## config.mk

```make
export PLATFORM = ihp-sg13g2
export DESIGN_NAME = clock_time_setter
export DESIGN_NICKNAME = d
export VERILOG_FILES = /design/src/rtl/clock_time_setter.sv
export SDC_FILE = /design/constraint.sdc
export NUM_CORES = 1
export LEC_CHECK = 0
export ABC_CLOCK_PERIOD_IN_PS = 1100
export BUFFER_PORTS_ARGS = -buffer_cell sg13g2_buf_1
export CORE_MARGIN = 20
export CORE_UTILIZATION = 45
export DETAILED_ROUTE_END_ITERATION = 8
export GPL_TIMING_DRIVEN = 0
export PLACE_DENSITY = 0.77
export SYNTH_ARGS = -nofsm -noshare
export SYNTH_HDL_FRONTEND = slang
export SYNTH_HIERARCHICAL = 1
export SYNTH_SLANG_ARGS = --single-unit
```

## constraint.sdc

```tcl
create_clock -name CLOCK_50 -period 1.1 [get_ports CLOCK_50]
set_input_delay 0.22 -clock CLOCK_50 [delete_from_list [all_inputs] [get_ports CLOCK_50]]
set_output_delay 0.22 -clock CLOCK_50 [all_outputs]
set_load 0.005 [all_outputs]
```

## src/rtl/clock_time_setter.sv

```systemverilog
// clock_time_setter: pushbutton time-set controller for an HH:MM clock.
//
// Two active-low board keys are synchronized and debounced. A mode press
// walks RUN -> SET_H -> SET_M -> RUN, and an inc press bumps the field
// being edited. Leaving SET_M issues a one-cycle load strobe carrying the
// edited time to the running counters. The field under edit blinks.
//
// Ports:
//   CLOCK_50       in   system clock, rising edge
//   Resetn         in   asynchronous active-low reset
//   KEY_MODE       in   raw mode key, active-low, asynchronous
//   KEY_INC        in   raw increment key, active-low, asynchronous
//   cur_hours      in   live hour count (0-23)
//   cur_minutes    in   live minute count (0-59)
//   running        out  counter enable, high only while not editing
//   load           out  one-cycle load strobe for the counters
//   load_hours     out  hour value to load (always the edit register)
//   load_minutes   out  minute value to load (always the edit register)
//   blank_hours    out  blank hour digits in the current blink phase
//   blank_minutes  out  blank minute digits in the current blink phase
//   state_dbg      out  current FSM state (0 RUN, 1 SET_H, 2 SET_M)
//
// Handshake: there is no valid/ready pair on this block. load is a bare
// one-cycle strobe; the counters must sample load_hours/load_minutes on
// the edge that ends the cycle in which load is high.

// Synchronizer plus debouncer for one active-low key. press is a
// registered one-cycle pulse on each accepted 1->0 change of the
// debounced level; releases produce nothing.
module key_debounce #(
  parameter int CYCLES = 1000000
) (
  input  logic clk,
  input  logic rst_n,
  input  logic key,
  output logic press
);
  localparam int W = (CYCLES > 1) ? $clog2(CYCLES) : 1;
  localparam logic [W-1:0] LAST = W'(CYCLES - 1);

  logic         sync1;
  logic         sync2;
  logic         db;
  logic         db_q;
  logic [W-1:0] cnt;

  always_ff @(posedge clk or negedge rst_n) begin
    if (!rst_n) begin
      sync1 <= 1'b1;
      sync2 <= 1'b1;
      db    <= 1'b1;
      db_q  <= 1'b1;
      cnt   <= '0;
      press <= 1'b0;
    end else begin
      sync1 <= key;
      sync2 <= sync1;
      db_q  <= db;
      // Edge detect on the delayed copy so the pulse is a clean register.
      press <= db_q & ~db;
      if (sync2 == db) begin
        cnt <= '0;
      end else if (cnt == LAST) begin
        cnt <= '0;
        db  <= sync2;
      end else begin
        cnt <= cnt + 1'b1;
      end
    end
  end
endmodule

module clock_time_setter #(
  parameter int DEBOUNCE_CYCLES = 1000000,
  parameter int BLINK_CYCLES    = 12500000
) (
  input  logic       CLOCK_50,
  input  logic       Resetn,
  input  logic       KEY_MODE,
  input  logic       KEY_INC,
  input  logic [4:0] cur_hours,
  input  logic [5:0] cur_minutes,
  output logic       running,
  output logic       load,
  output logic [4:0] load_hours,
  output logic [5:0] load_minutes,
  output logic       blank_hours,
  output logic       blank_minutes,
  output logic [1:0] state_dbg
);
  localparam int BW = (BLINK_CYCLES > 1) ? $clog2(BLINK_CYCLES) : 1;
  localparam logic [BW-1:0] BLAST = BW'(BLINK_CYCLES - 1);

  typedef enum logic [1:0] {
    RUN   = 2'd0,
    SET_H = 2'd1,
    SET_M = 2'd2
  } state_t;

  state_t        state;
  logic          mode_p;
  logic          inc_p;
  logic [4:0]    edit_h;
  logic [5:0]    edit_m;
  logic [BW-1:0] bcnt;
  logic          vis;

  key_debounce #(.CYCLES(DEBOUNCE_CYCLES)) u_db_mode (
    .clk   (CLOCK_50),
    .rst_n (Resetn),
    .key   (KEY_MODE),
    .press (mode_p)
  );

  key_debounce #(.CYCLES(DEBOUNCE_CYCLES)) u_db_inc (
    .clk   (CLOCK_50),
    .rst_n (Resetn),
    .key   (KEY_INC),
    .press (inc_p)
  );

  // running is its own register rather than a decode of state: it drops on
  // the same edge that enters SET_H, but rises only one edge after the
  // load strobe, so the counters never run during the load cycle.
  always_ff @(posedge CLOCK_50 or negedge Resetn) begin
    if (!Resetn) begin
      state   <= RUN;
      running <= 1'b1;
      load    <= 1'b0;
      edit_h  <= '0;
      edit_m  <= '0;
      bcnt    <= '0;
      vis     <= 1'b1;
    end else begin
      load <= 1'b0;
      case (state)
        RUN: begin
          running <= 1'b1;
          bcnt    <= '0;
          vis     <= 1'b1;
          if (mode_p) begin
            edit_h  <= (cur_hours   > 5'd23) ? 5'd0 : cur_hours;
            edit_m  <= (cur_minutes > 6'd59) ? 6'd0 : cur_minutes;
            state   <= SET_H;
            running <= 1'b0;
          end
        end
        SET_H: begin
          if (mode_p) begin
            // Mode has priority; a coincident inc is dropped.
            state <= SET_M;
            bcnt  <= '0;
            vis   <= 1'b1;
          end else if (inc_p) begin
            edit_h <= (edit_h == 5'd23) ? 5'd0 : edit_h + 5'd1;
            bcnt   <= '0;
            vis    <= 1'b1;
          end else if (bcnt == BLAST) begin
            bcnt <= '0;
            vis  <= ~vis;
          end else begin
            bcnt <= bcnt + 1'b1;
          end
        end
        SET_M: begin
          if (mode_p) begin
            load  <= 1'b1;
            state <= RUN;
            bcnt  <= '0;
            vis   <= 1'b1;
          end else if (inc_p) begin
            edit_m <= (edit_m == 6'd59) ? 6'd0 : edit_m + 6'd1;
            bcnt   <= '0;
            vis    <= 1'b1;
          end else if (bcnt == BLAST) begin
            bcnt <= '0;
            vis  <= ~vis;
          end else begin
            bcnt <= bcnt + 1'b1;
          end
        end
        default: begin
          state   <= RUN;
          running <= 1'b1;
          bcnt    <= '0;
          vis     <= 1'b1;
        end
      endcase
    end
  end

  assign load_hours    = edit_h;
  assign load_minutes  = edit_m;
  assign blank_hours   = (state == SET_H) & ~vis;
  assign blank_minutes = (state == SET_M) & ~vis;
  assign state_dbg     = state;
endmodule

```

Word-level counts from Yosys, hierarchy flattened
Index checks and enable logic that the tools add are counted.
{ "word_totals": {"regBits": 90, "input_bits": 15, "out_inout_bits": 17, "elab_cells": 93} }
{ "classes": {"add_sub_neg": 5, "n_lt_le_gt_ge": 2, "n_eq_ne": 17, "muxes": 32, "bitwise": 9, "n_reduce_logical": 9} }
{ "op_table": {"columns": ["cell", "n"], "rows": [
  ["24-bit 2-to-1 mux", 4],
  ["20-bit 2-to-1 mux", 4],
  ["20-bit by 1-bit adder with 20-bit output, second input constant", 2],
  ["20-bit equality test, second input constant", 2],
  ["6-bit 2-to-1 mux", 5],
  ["5-bit 2-to-1 mux", 5],
  ["24-bit by 1-bit adder with 24-bit output, second input constant", 1],
  ["24-bit equality test, second input constant", 1],
  ["6-bit case mux with 2 select lines", 1],
  ["2-bit by 1-bit != test with 1-bit output, second input constant", 5],
  ["5-bit case mux with 2 select lines", 1],
  ["4-bit AND reduction", 2],
  ["1-bit 2-to-1 mux", 7],
  ["6-bit by 1-bit adder with 6-bit output, second input constant", 1],
  ["6-bit equality test, second input constant", 1],
  ["6-bit > comparator, second input constant", 1],
  ["2-bit 2-to-1 mux", 3],
  ["2-bit case mux with 3 select lines", 1],
  ["5-bit by 1-bit adder with 5-bit output, second input constant", 1],
  ["5-bit equality test, second input constant", 1],
  ["5-bit > comparator, second input constant", 1],
  ["1-bit inverter", 5],
  ["1-bit AND", 4],
  ["2-bit != test, second input constant", 2],
  ["10 further kinds", 13]
]} }

Logic depth before layout (Yosys ltp)
Gate-level depths: netlist (run 1).
{ "depth": {"ltp_word": 5, "depth_mapped": 7, "ltp_nobuf": 4} }

Cells and area by module
Netlist (run 1), hierarchy kept.
{ "by_module_without_submodules": {"columns": ["module", "instances", "cells_per_inst", "area_per_inst_um2", "seq_area_each_um2"], "rows": [
  ["key_debounce", 2, 114, 2126.5, 1224.7],
  ["clock_time_setter", 1, 261, 4142.0, 1959.6]
]} }

Least setup slack after synthesis (run 1)
No wires, ideal clock.
{ "synth_timing": {"kind": "reg-to-reg", "startpoint": "register bcnt[5]", "endpoint": "register bcnt[19]", "setup_time_ns": 0.138, "arrival_ns": 1.052, "required_ns": 0.962, "path_slack_ns": -0.090, "path_stages_with_launch": 6, "n_path_buf": 1, "synth_period_minus_slack_ns": 1.190, "path_cell_list": "dfrbpq_1 nand4_1 or3_1 buf_4 or4_1 a221oi_1"} }
{ "synth_between": {"elab_chain_cells": 5, "word_cells_on_any_way": 6, "classes_between": "1 x add/sub; 1 x eq/ne; 4 x mux"} }
{ "synth_lines": {"columns": ["item", "line", "source"], "rows": [
  ["start, declared", "105", "logic [BW-1:0] bcnt;"],
  ["start signal, assigned", "162", "bcnt <= bcnt + 1'b1;"],
  ["start signal, assigned", "179", "bcnt <= bcnt + 1'b1;"],
  ["24-bit by 1-bit adder with 24-bit output / 24-bit equality test (equally long branches)", null, null],
  ["24-bit 2-to-1 mux *", "158, 175", null],
  ["24-bit 2-to-1 mux *", "154", "end else if (inc_p) begin"],
  ["24-bit 2-to-1 mux *", "166", "if (mode_p) begin"],
  ["24-bit 2-to-1 mux *", null, null]
]} }
Mark *: on every way between the ends. The rest lies on a longest branch, timed or not.
A chain may end at the register's enable or synchronous reset.

Worst setup path after layout (run 1)
{ "layout_timing": {"startpoint": "register bcnt[3]", "endpoint": "register bcnt[17]"} }
The elaborated chain is that of the path after synthesis.

==> results of run 1 <==
==> kinds of logic (layout without fill, tap and decap cells) <==
kind of cell              Yosys count  count (layout)  share of synthesized area
buffers and inverters              44             245                    0.03588
DFF                                90              90                     0.5252
AOI/OAI and AO/OA                  72              72                    0.08837
and+or+nand+nor                   231             231                     0.2589
xor gates and xnor gates           48              48                    0.08299
muxes                               4               4                   0.008645
==> cell type report <==
type / count / area, um^2 / share of cell area
Buffer: 11 / 147.0 / 0.01350
Sequential cell: 90 / 4483 / 0.4118
Inverter: 24 / 130.6 / 0.01200
Multi-Input combinational cell: 355 / 3959 / 0.3636
Clock buffer: 26 / 457.2 / 0.04199
Clock inverter: 6 / 32.66 / 0.003000
Timing Repair Buffer: 178 / 1678 / 0.1541
==> cells in the final DEF, fill, tap and decap left out, types with 3 or more instances in the layout <==
cell	instances
a21o_1	4
a21oi_1	16
a21oi_2	3
a221oi_1	11
a22oi_1	6
and2_1	8
and3_1	6
and4_2	4
buf_1	147
buf_2	25
buf_4	6
buf_8	33
dfrbpq_1	49
dfrbpq_2	41
inv_1	30
mux2_1	4
nand2_1	25
nand2b_1	4
nand2b_2	3
nand3_1	26
nand3b_1	6
nand4_1	25
nor2_1	55
nor2_2	6
nor2b_1	8
nor2b_2	3
nor3_1	6
nor3_2	9
nor4_1	3
nor4_2	14
o21ai_1	31
or3_1	10
or4_1	4
xnor2_1	34
xor2_1	14
==> registers in the layout (all words and copies together), names as in the netlist <==
name             count
bcnt                24
load                 1
load_hours           5
load_minutes         6
running              1
state_dbg            2
u_db_inc/cnt        20
u_db_inc/db          1
u_db_inc/db_q        1
u_db_inc/press       1
u_db_inc/sync1       1
u_db_inc/sync2       1
u_db_mode/cnt       20
u_db_mode/db         1
u_db_mode/db_q       1
u_db_mode/press      1
u_db_mode/sync1      1
u_db_mode/sync2      1
vis                  1
==> stage by stage <==
stage / cells / worst slack (ns)
2_1_floorplan: 489 / -0.04284
3_3_place_gp: 520 / -1.443
3_5_place_dp: 554 / -0.5098
4_1_cts: 630 / -0.1297
5_1_grt: 690 / -0.1699
6_report: 690 / -0.1279
==> worst max-delay path, delay by kind of cell (launching register included) <==
kind / cells / cell delay (ns)
compound gates: 1 / 0.13
flops: 1 / 0.19
simple gates: 3 / 0.47
buf+inv: 3 / 0.29
==> what timing repair did <==
item | 4_1_cts | 5_1_grt
hold buffers | 2 | 0
setup buffers | 48 | 69
endpoints found under the setup margin | 58 | 55
cloned | 0 | 0
pin swaps | 37 | 51
gates resized for setup | 80 | 74
endpoints found under the hold margin | 2 | 0
==> final timing paths <==
kind / from / to / slack (ns)
max in group asynchronous: Resetn / bcnt[20] / 0.33
setup / recovery: bcnt[3] / bcnt[17] / -0.13
min in group asynchronous: Resetn / state_dbg[0] / 0.29
hold / removal: cur_hours[2] / load_hours[2] / 0.06
hold reg to reg: u_db_mode/sync1 / u_db_mode/sync2 / 0.20
setup reg to reg: bcnt[3] / bcnt[17] / -0.13
==> cell usage after synthesis (all sizes together) <==
| master | instances |
|---|---|
| a21o | 5 |
| mux2 | 4 |
| nor3 | 15 |
| nor2 | 61 |
| and3 | 6 |
| a221oi | 11 |
| a22oi | 6 |
| and2 | 10 |
| nand3 | 26 |
| nor2b | 11 |
| nand4 | 25 |
| nand3b | 6 |
| o21ai | 31 |
| and4 | 6 |
| a21oi | 19 |
| inv | 24 |
| buf | 20 |
| nand2 | 26 |
| nor4 | 17 |
| dfrbpq | 90 |
| xnor2 | 34 |
| or4 | 4 |
| nand2b | 7 |
| or2 | 1 |
| or3 | 10 |
| xor2 | 14 |
==> layer usage <==
layer   vias up  part of all wire  track usage
Metal1     2196                 -            -
Metal2     2039              0.55       0.1837
Metal3      215              0.38      0.09168
Metal4        0             0.069     0.001319
Metal5        -                 0            0
==> power breakdown <==
| part | total (uW) | internal (uW) | switching, uW |
|---|---|---|---|
| logic | 150 | 53.3 | 96.3 |
| registers | 4430 | 4410 | 14.0 |
| clock network | 2070 | 1200 | 862 |
| total | 6640 | 5670 | 972 |
==> summary.txt, run 1 <==
Logic synthesis
  – Post-Synthesis Cells: 489
  – Area contributors post-synth: dfrbpq_1, xnor2_1, nor2_1, o21ai_1, nand4_1
  – Number of library cell types mapped by synthesis: 30
  – Synth Area per Inst: 17.17 um^2
  – Synth warnings: 5
  – Yosys top cell area share: 0.5252
  – Synthesized area: 0.008395 mm^2
  – Number of synthesized register bits: 90
  – Leading area contributor after synthesis: dfrbpq_1
  – Post-synthesis sequential area ratio: 0.5252
  – Syn nets: 504

Clock network
  – # clock sinks: 90
  – CTS Root Cell: buf_4
  – Latest clock arrival within the worst-skew pair: 0.33 ns
  – CTS tree: done
  – CTS H-tree depth: 4
  – Clock Path Buffers: 2
  – TritonCTS Buffers: 17
  – CTS clk-pin slew, worst paths: 0.04 ns

Timing
  – Final setup skew: 0.005361 ns
  – Max-fanout violation count: 1
  – Final setup violation count: 16
  – Final period utilization: 1.116
  – Fin crit period: 1.228 ns
  – RSZ-0062 raised after global routing: true
  – Hold WS: 0.06103 ns
  – Least-Margin Pin Slew: 0.3180 ns
  – Final hold viol count: 0
  – Fmax: 814.4 MHz
  – Fin Setup TNS: -0.8084 ns
  – Pins over their slew limit: 0
  – Setup ws final: -0.1279 ns
  – Rel. slew slack: 0.8732

Critical path
  – Max incr delay on CP: 0.19 ns
  – Required @ worst endpoint: 1.29 ns
  – Worst Reg-to-Reg Cells: 7
  – Most frequent CP cell: or3_1
  – CP startpoint kind: register
  – Slowest-stage cell, CP: dfrbpq_2
  – Crit path max fanout: 8
  – CP arrival: 1.42 ns
  – Worst path cell trace: nand4_1 > buf_2 > or3_1 > buf_8 > buf_1 > or3_1 > a221oi_1
  – CP Capture Type: register
  – WS Path Type: register to register

Floorplanning
  – Die width: 176.6 um
  – Die Area: 0.03118 mm^2
  – Tapcells: 0
  – Top Ports: 32
  – Die height: 176.6 um
  – Row Count: 35
  – Initial Utilization: 0.4655
  – Core ar.: 0.01804 mm^2

Detailed routing
  – Wirelength per Cell: 24.15 um
  – Via Count: 4,450
  – Vias per Instance: 6.449
  – Metal3 Wirelength: 6382 um
  – ANT nets after route: 0
  – Wirelength, routed: 16,670 um
  – Drt first pass iters: 5
  – Drt first-iter violations: 197
  – Metal4 WL: 1152 um
  – Wl on Metal2: 9130 um
  – DRC viols: 0

Finish
  – Area Growth Syn to Fin: 29.70%
  – Post-Layout Inst Area: 0.01089 mm^2
  – Fillcell total: 840
  – Final design utilization: 0.6037
  – Ant diodes: 0
  – Layout cell share with drive strength beyond 1: 0.2217
  – NumNets Final: 692

Global route
  – Global-route wire length before repair: 24,520 um
  – Vias in the first global route: 4,022
  – Initial antenna violation count: 0
  – Total grt overflow: 0
  – GRT Util Overall: 0.06628
  – Largest net degree at the start of global routing: 17

Power and ir drop
  – Tot Pwr: 6642 uW
  – Pwr dens: 610.0 mW/mm^2
  – Leak: 0.5276 uW
  – Worst VDD drop: 28.59 mV

Min path
  – Hold path depth: 3
  – Worst min-delay path class: primary input to register

Place
  – I/O Buffers: 31
  – Placer Congestion: 0.4963
  – DP HPWL: 10,150 um
  – Cell area after placement: 0.008883 mm^2

Run status
  – Failing checks: max-fanout violations, negative setup slack
  – Status: finished, violations left

Flow run
  – Max cap viols: 0
Power figures use the tool's default switching activity.
==> run 2: changes to the inputs <==
SETUP_SLACK_MARGIN = 0.2   (was not set)
==> summary.txt, run 2 (same netlist as run 1, synthesis figures left out) <==
Detailed routing
  – Metal4 WL: 1923 um
  – Wirelength, routed: 19,400 um
  – Drt first-iter violations: 377
  – Wl on Metal2: 10,420 um
  – ANT nets after route: 0
  – DRC viols: 0
  – Metal3 Wirelength: 7026 um
  – Via Count: 4,751
  – Wirelength per Cell: 27.60 um
  – Vias per Instance: 6.758
  – Drt first pass iters: 5

Finish
  – Ant diodes: 0
  – Final design utilization: 0.6376
  – Final std cells w/o fill: 703
  – Layout cell share with drive strength beyond 1: 0.2817
  – Largest register by flop count: bcnt
  – Top Registers: bcnt (24), u_db_inc/cnt (20), u_db_mode/cnt (20)
  – Largest register FFs: 24
  – Most frequent cells in the layout: buf_1, buf_8, dfrbpq_1
  – NumNets Final: 705
  – Commonest non-fill, non-tap cell in the layout: buf_1
  – Fillcell total: 757
  – Area Growth Syn to Fin: 36.98%

Critical path
  – Top delay family on crit path: buffers and inverters
  – Worst path cell trace: buf_8 > buf_8 > nand2b_1 > buf_2 > buf_8 > nor2_2 > buf_2
  – CP arrival: 1.07 ns
  – Slowest-stage cell, CP: dfrbpq_2
  – Most frequent CP cell: buf_8
  – R2r setup slk: -0.19 ns
  – Worst R2R Start: state_dbg[0]
  – WS Path Type: register to output pin
  – Crit path max fanout: 8
  – Reg2reg end: bcnt[4]
  – CP bufs+invs: 5
  – Worst Reg-to-Reg Cells: 13
  – CP Capture Type: output pin
  – CP startpoint kind: register
  – Required @ worst endpoint: 0.88 ns
  – Max incr delay on CP: 0.21 ns

Global route
  – Total grt overflow: 0
  – Global-route wire length before repair: 26,960 um
  – Largest net degree at the start of global routing: 17
  – GRT Util Overall: 0.07471
  – Vias in the first global route: 4,275
  – Initial antenna violation count: 0

Floorplanning
  – Core ar.: 0.01804 mm^2
  – Row Count: 35
  – Die Area: 0.03118 mm^2
  – Tapcells: 0
  – Top Ports: 32
  – Die width: 176.6 um
  – Initial Utilization: 0.4655
  – Die height: 176.6 um

Place
  – DP HPWL: 10,160 um
  – Placer Congestion: 0.4940
  – Pre-CTS WS: -0.5515 ns
  – Inst Count DP: 554
  – I/O Buffers: 31

Power and ir drop
  – Worst VDD drop: 6.297 mV
  – Leak: 0.5144 uW
  – Tot Pwr: 6685 uW
  – Pwr dens: 581.3 mW/mm^2

Timing
  – Final setup skew: 0.006833 ns
  – Final hold viol count: 0
  – Setup ws final: -0.1928 ns
  – Rel. slew slack: 0.8674
  – Fmax: 773.5 MHz
  – Pins over their slew limit: 0
  – RSZ-0062 raised after global routing: true
  – Least-Margin Pin Slew: 0.3324 ns
  – Max-fanout violation count: 1
  – Fin crit period: 1.293 ns
  – Final period utilization: 1.175
  – Final setup violation count: 58

Run status
  – Failing checks: max-fanout violations, negative setup slack
  – Status: finished, violations left

Clock network
  – CTS tree: done
  – CTS H-tree depth: 4
  – CTS clk-pin slew, worst paths: 0.04 ns
  – # clock sinks: 90
  – TritonCTS Buffers: 17
  – Latest clock arrival within the worst-skew pair: 0.34 ns
  – Clock Path Buffers: 2
  – CTS Root Cell: buf_4

Min path
  – Hold Crit Start: cur_hours[2]
  – Worst min-delay path class: primary input to register
  – Hold path depth: 3
  – Hold Crit Endpoint: load_hours[2]

Flow run
  – Max cap viols: 0
==> run 2: changes by cell type in the layout (fill, tap and decap cells not counted), sizes merged <==
cell / change
buf: +13
==> run 2: stage by stage <==
stage | hold WS, ns | area [um^2] | TNS (ns)
after global routing | 0.03517 | 11500 | -10.82
after detailed placement | 0.1872 | 9001 | -11.39
final | 0.06710 | 11500 | -6.478
after floorplan | 0.1836 | 8529 | -0.1624
after global placement | 0.1876 | 8754 | -131.41
after CTS | 0.04434 | 10860 | -3.311
==> run 2: report_power, final <==
part | internal [uW] | switching [uW]
clock network | 1210 | 876
logic | 60.9 | 115
registers | 4410 | 14.8
==> run 2: worst max-delay path by stage <==
| stage | start | endpoint | slack [ns] | cells after the start |
|---|---|---|---|---|
| floorplan | bcnt[4] | bcnt[18] | -0.04 | 5 |
| global placement | Resetn | bcnt[17] | -1.46 | 1 |
| detailed placement | bcnt[6] | bcnt[19] | -0.55 | 8 |
| CTS | state_dbg[0] | blank_minutes | -0.18 | 7 |
| global route | state_dbg[0] | bcnt[19] | -0.28 | 12 |
| finish | state_dbg[1] | blank_minutes | -0.19 | 7 |
==> run 2: timing repair <==
action / 4_1_cts / 5_1_grt
endpoints found under the setup margin: 78 / 89
hold endpoints to repair: 2 / 0
hold buffers: 2 / 0
setup buffers: 72 / 43
resized for setup: 127 / 62
pin swaps: 67 / 49
==> run 2: worst register-to-register path: cells and delay by family (launching register included) <==
family | cells | stage delay, ns
AOI/OAI and AO/OA | 1 | 0.09
buffers and inverters | 10 | 0.82
DFF | 1 | 0.20
and+or+nand+nor | 2 | 0.06
==> run 2: area by class of cell <==
cell class,count,area (um^2),share of cell area
clock buffers,26,457.2,0.03976
multi-input cells,355,4024,0.3500
flip-flops and latches,90,4483,0.3899
clock inverters,6,32.66,0.002840
repair buffers,182,2068,0.1799
plain buffers,20,303.0,0.02635
inverters,24,130.6,0.01136
==> run 2: metal layers <==
layer,track usage,share of wire,up-vias
Metal1,-,-,2225
Metal4,0.002199,0.099,4
Metal5,0,0.0017,-
Metal2,0.2131,0.54,2215
Metal3,0.09816,0.36,307
==> run 3: changes to the inputs <==
CORE_UTILIZATION = 40   (was 45)
PLACE_DENSITY = 0.71   (was 0.77)
==> summary.txt, run 3 (same netlist as run 1, synthesis figures left out) <==
Run status
  – Status: finished, violations left
  – Failing checks: max-fanout violations, negative setup slack

Finish
  – Post-Layout Inst Area: 0.01223 mm^2
  – Largest register FFs: 24
  – Most frequent cells in the layout: buf_1, dfrbpq_1, buf_8
  – Top Registers: bcnt (24), u_db_inc/cnt (20), u_db_mode/cnt (20)
  – NumNets Final: 704
  – Ant diodes: 0
  – Largest register by flop count: bcnt
  – Layout cell share with drive strength beyond 1: 0.3162
  – Area Growth Syn to Fin: 45.71%
  – Commonest non-fill, non-tap cell in the layout: buf_1

Timing
  – RSZ-0062 raised after global routing: true
  – Final hold viol count: 0
  – Final period utilization: 1.157
  – Hold WS: 0.03623 ns
  – Setup ws final: -0.1724 ns
  – Least-Margin Pin Slew: 0.3027 ns
  – Pins over their slew limit: 0
  – Final setup skew: 0.004891 ns
  – Final setup violation count: 47
  – Fmax: 785.9 MHz
  – Rel. slew slack: 0.8793
  – Max-fanout violation count: 1
  – Fin crit period: 1.272 ns

Clock network
  – CTS Root Cell: buf_8
  – # clock sinks: 90
  – TritonCTS Buffers: 17
  – Clock Path Buffers: 2
  – Post-CTS Hold Fix Bufs: 0
  – CTS tree: done
  – Latest clock arrival within the worst-skew pair: 0.29 ns
  – CTS clk-pin slew, worst paths: 0.03 ns
  – CTS H-tree depth: 4

Floorplanning
  – Die Area: 0.03418 mm^2
  – Die width: 184.9 um
  – Die height: 184.9 um
  – Core ar.: 0.02021 mm^2
  – Tapcells: 0
  – Top Ports: 32
  – Initial Utilization: 0.4155
  – Row Count: 37

Detailed routing
  – Wl on Metal2: 11,020 um
  – DRC viols: 0
  – Metal4 WL: 1041 um
  – Metal3 Wirelength: 7016 um
  – ANT nets after route: 0
  – Drt first pass iters: 5
  – Via Count: 4,560
  – Wirelength, routed: 19,080 um
  – Wirelength per Cell: 27.19 um
  – Vias per Instance: 6.496
  – Drt first-iter violations: 267

Place
  – DP HPWL: 10,250 um
  – Cell area after placement: 0.009001 mm^2
  – Placer Congestion: 0.4750
  – I/O Buffers: 31

Global route
  – Largest net degree at the start of global routing: 17
  – GRT Util Overall: 0.06796
  – Global-route wire length before repair: 27,480 um
  – Initial antenna violation count: 0
  – Total grt overflow: 0
  – Vias in the first global route: 4,378

Critical path
  – WS Path Type: register to register
  – Worst R2R Start: bcnt[1]
  – Crit path max fanout: 7
  – Worst Setup EP: bcnt[17]
  – Required @ worst endpoint: 1.24 ns
  – CP startpoint kind: register
  – R2r setup slk: -0.17 ns
  – CP Capture Type: register
  – Reg2reg end: bcnt[17]
  – Worst Reg-to-Reg Cells: 8
  – CP startpoint: bcnt[1]
  – CP arrival: 1.42 ns

Min path
  – Worst min-delay path class: primary input to register

Power and ir drop
  – Tot Pwr: 7943 uW
  – Pwr dens: 649.3 mW/mm^2
  – Leak: 0.6140 uW
  – Worst VDD drop: 6.558 mV

Flow run
  – Max cap viols: 0
run 3: area by class of cell:
cell class / count / area (um^2)
Timing Repair Buffer: 181 / 2371
Inverter: 24 / 130.6
Clock inverter: 6 / 32.66
Buffer: 20 / 317.5
Clock buffer: 26 / 814.7
Fill cell: 939 / 7974
Sequential cell: 90 / 4483
Multi-Input combinational cell: 355 / 4082
run 3: power by group:
group | internal [uW] | switching [uW]
logic | 55.4 | 106
clock network | 2280 | 1060
registers | 4420 | 16.3
total | 6760 | 1180
run 3: worst min-delay path by stage:
stage | start | depth (start not counted) | end
after CTS | KEY_MODE | 2 | u_db_mode/sync1
final | KEY_MODE | 2 | u_db_mode/sync1
after global placement | u_db_inc/sync1 | 0 | u_db_inc/sync2
after floorplan | u_db_inc/sync1 | 0 | u_db_inc/sync2
after global routing | KEY_MODE | 2 | u_db_mode/sync1
after detailed placement | u_db_inc/sync1 | 0 | u_db_inc/sync2
run 3: per-layer routing:
layer | up-vias | share of wire | GRT usage
Metal1 | 2221 | - | -
Metal2 | 2163 | 0.58 | 0.1865
Metal3 | 174 | 0.37 | 0.09432
Metal4 | 2 | 0.055 | 0.002258
Metal5 | - | 0.00047 | 0
run 3: what timing repair did:
item | CTS | global route
endpoints found under the setup margin | 74 | 88
setup buffers | 89 | 27
pin swaps | 97 | 76
resized for setup | 158 | 74
run 3: through the flow:
stage / setup WS [ns] / instances / TNS [ns] / utilization
6_report: -0.1724 / 702 / -2.720 / 0.6054
5_1_grt: -0.2128 / 702 / -5.461 / 0.6054
3_3_place_gp: -1.513 / 520 / -135.85 / 0.4332
4_1_cts: -0.1176 / 675 / -0.9551 / 0.5711
2_1_floorplan: -0.04284 / 489 / -0.1624 / -
3_5_place_dp: -0.5443 / 554 / -8.899 / 0.4455
run 3: critical path: stages (launching register included):
cell and delay (ns):
dfrbpq_2 0.18, nand4_1 0.12, buf_2 0.11, or3_1 0.19, buf_8 0.10, buf_16 0.07, buf_8 0.07, or3_1 0.13
a221oi_1 0.15
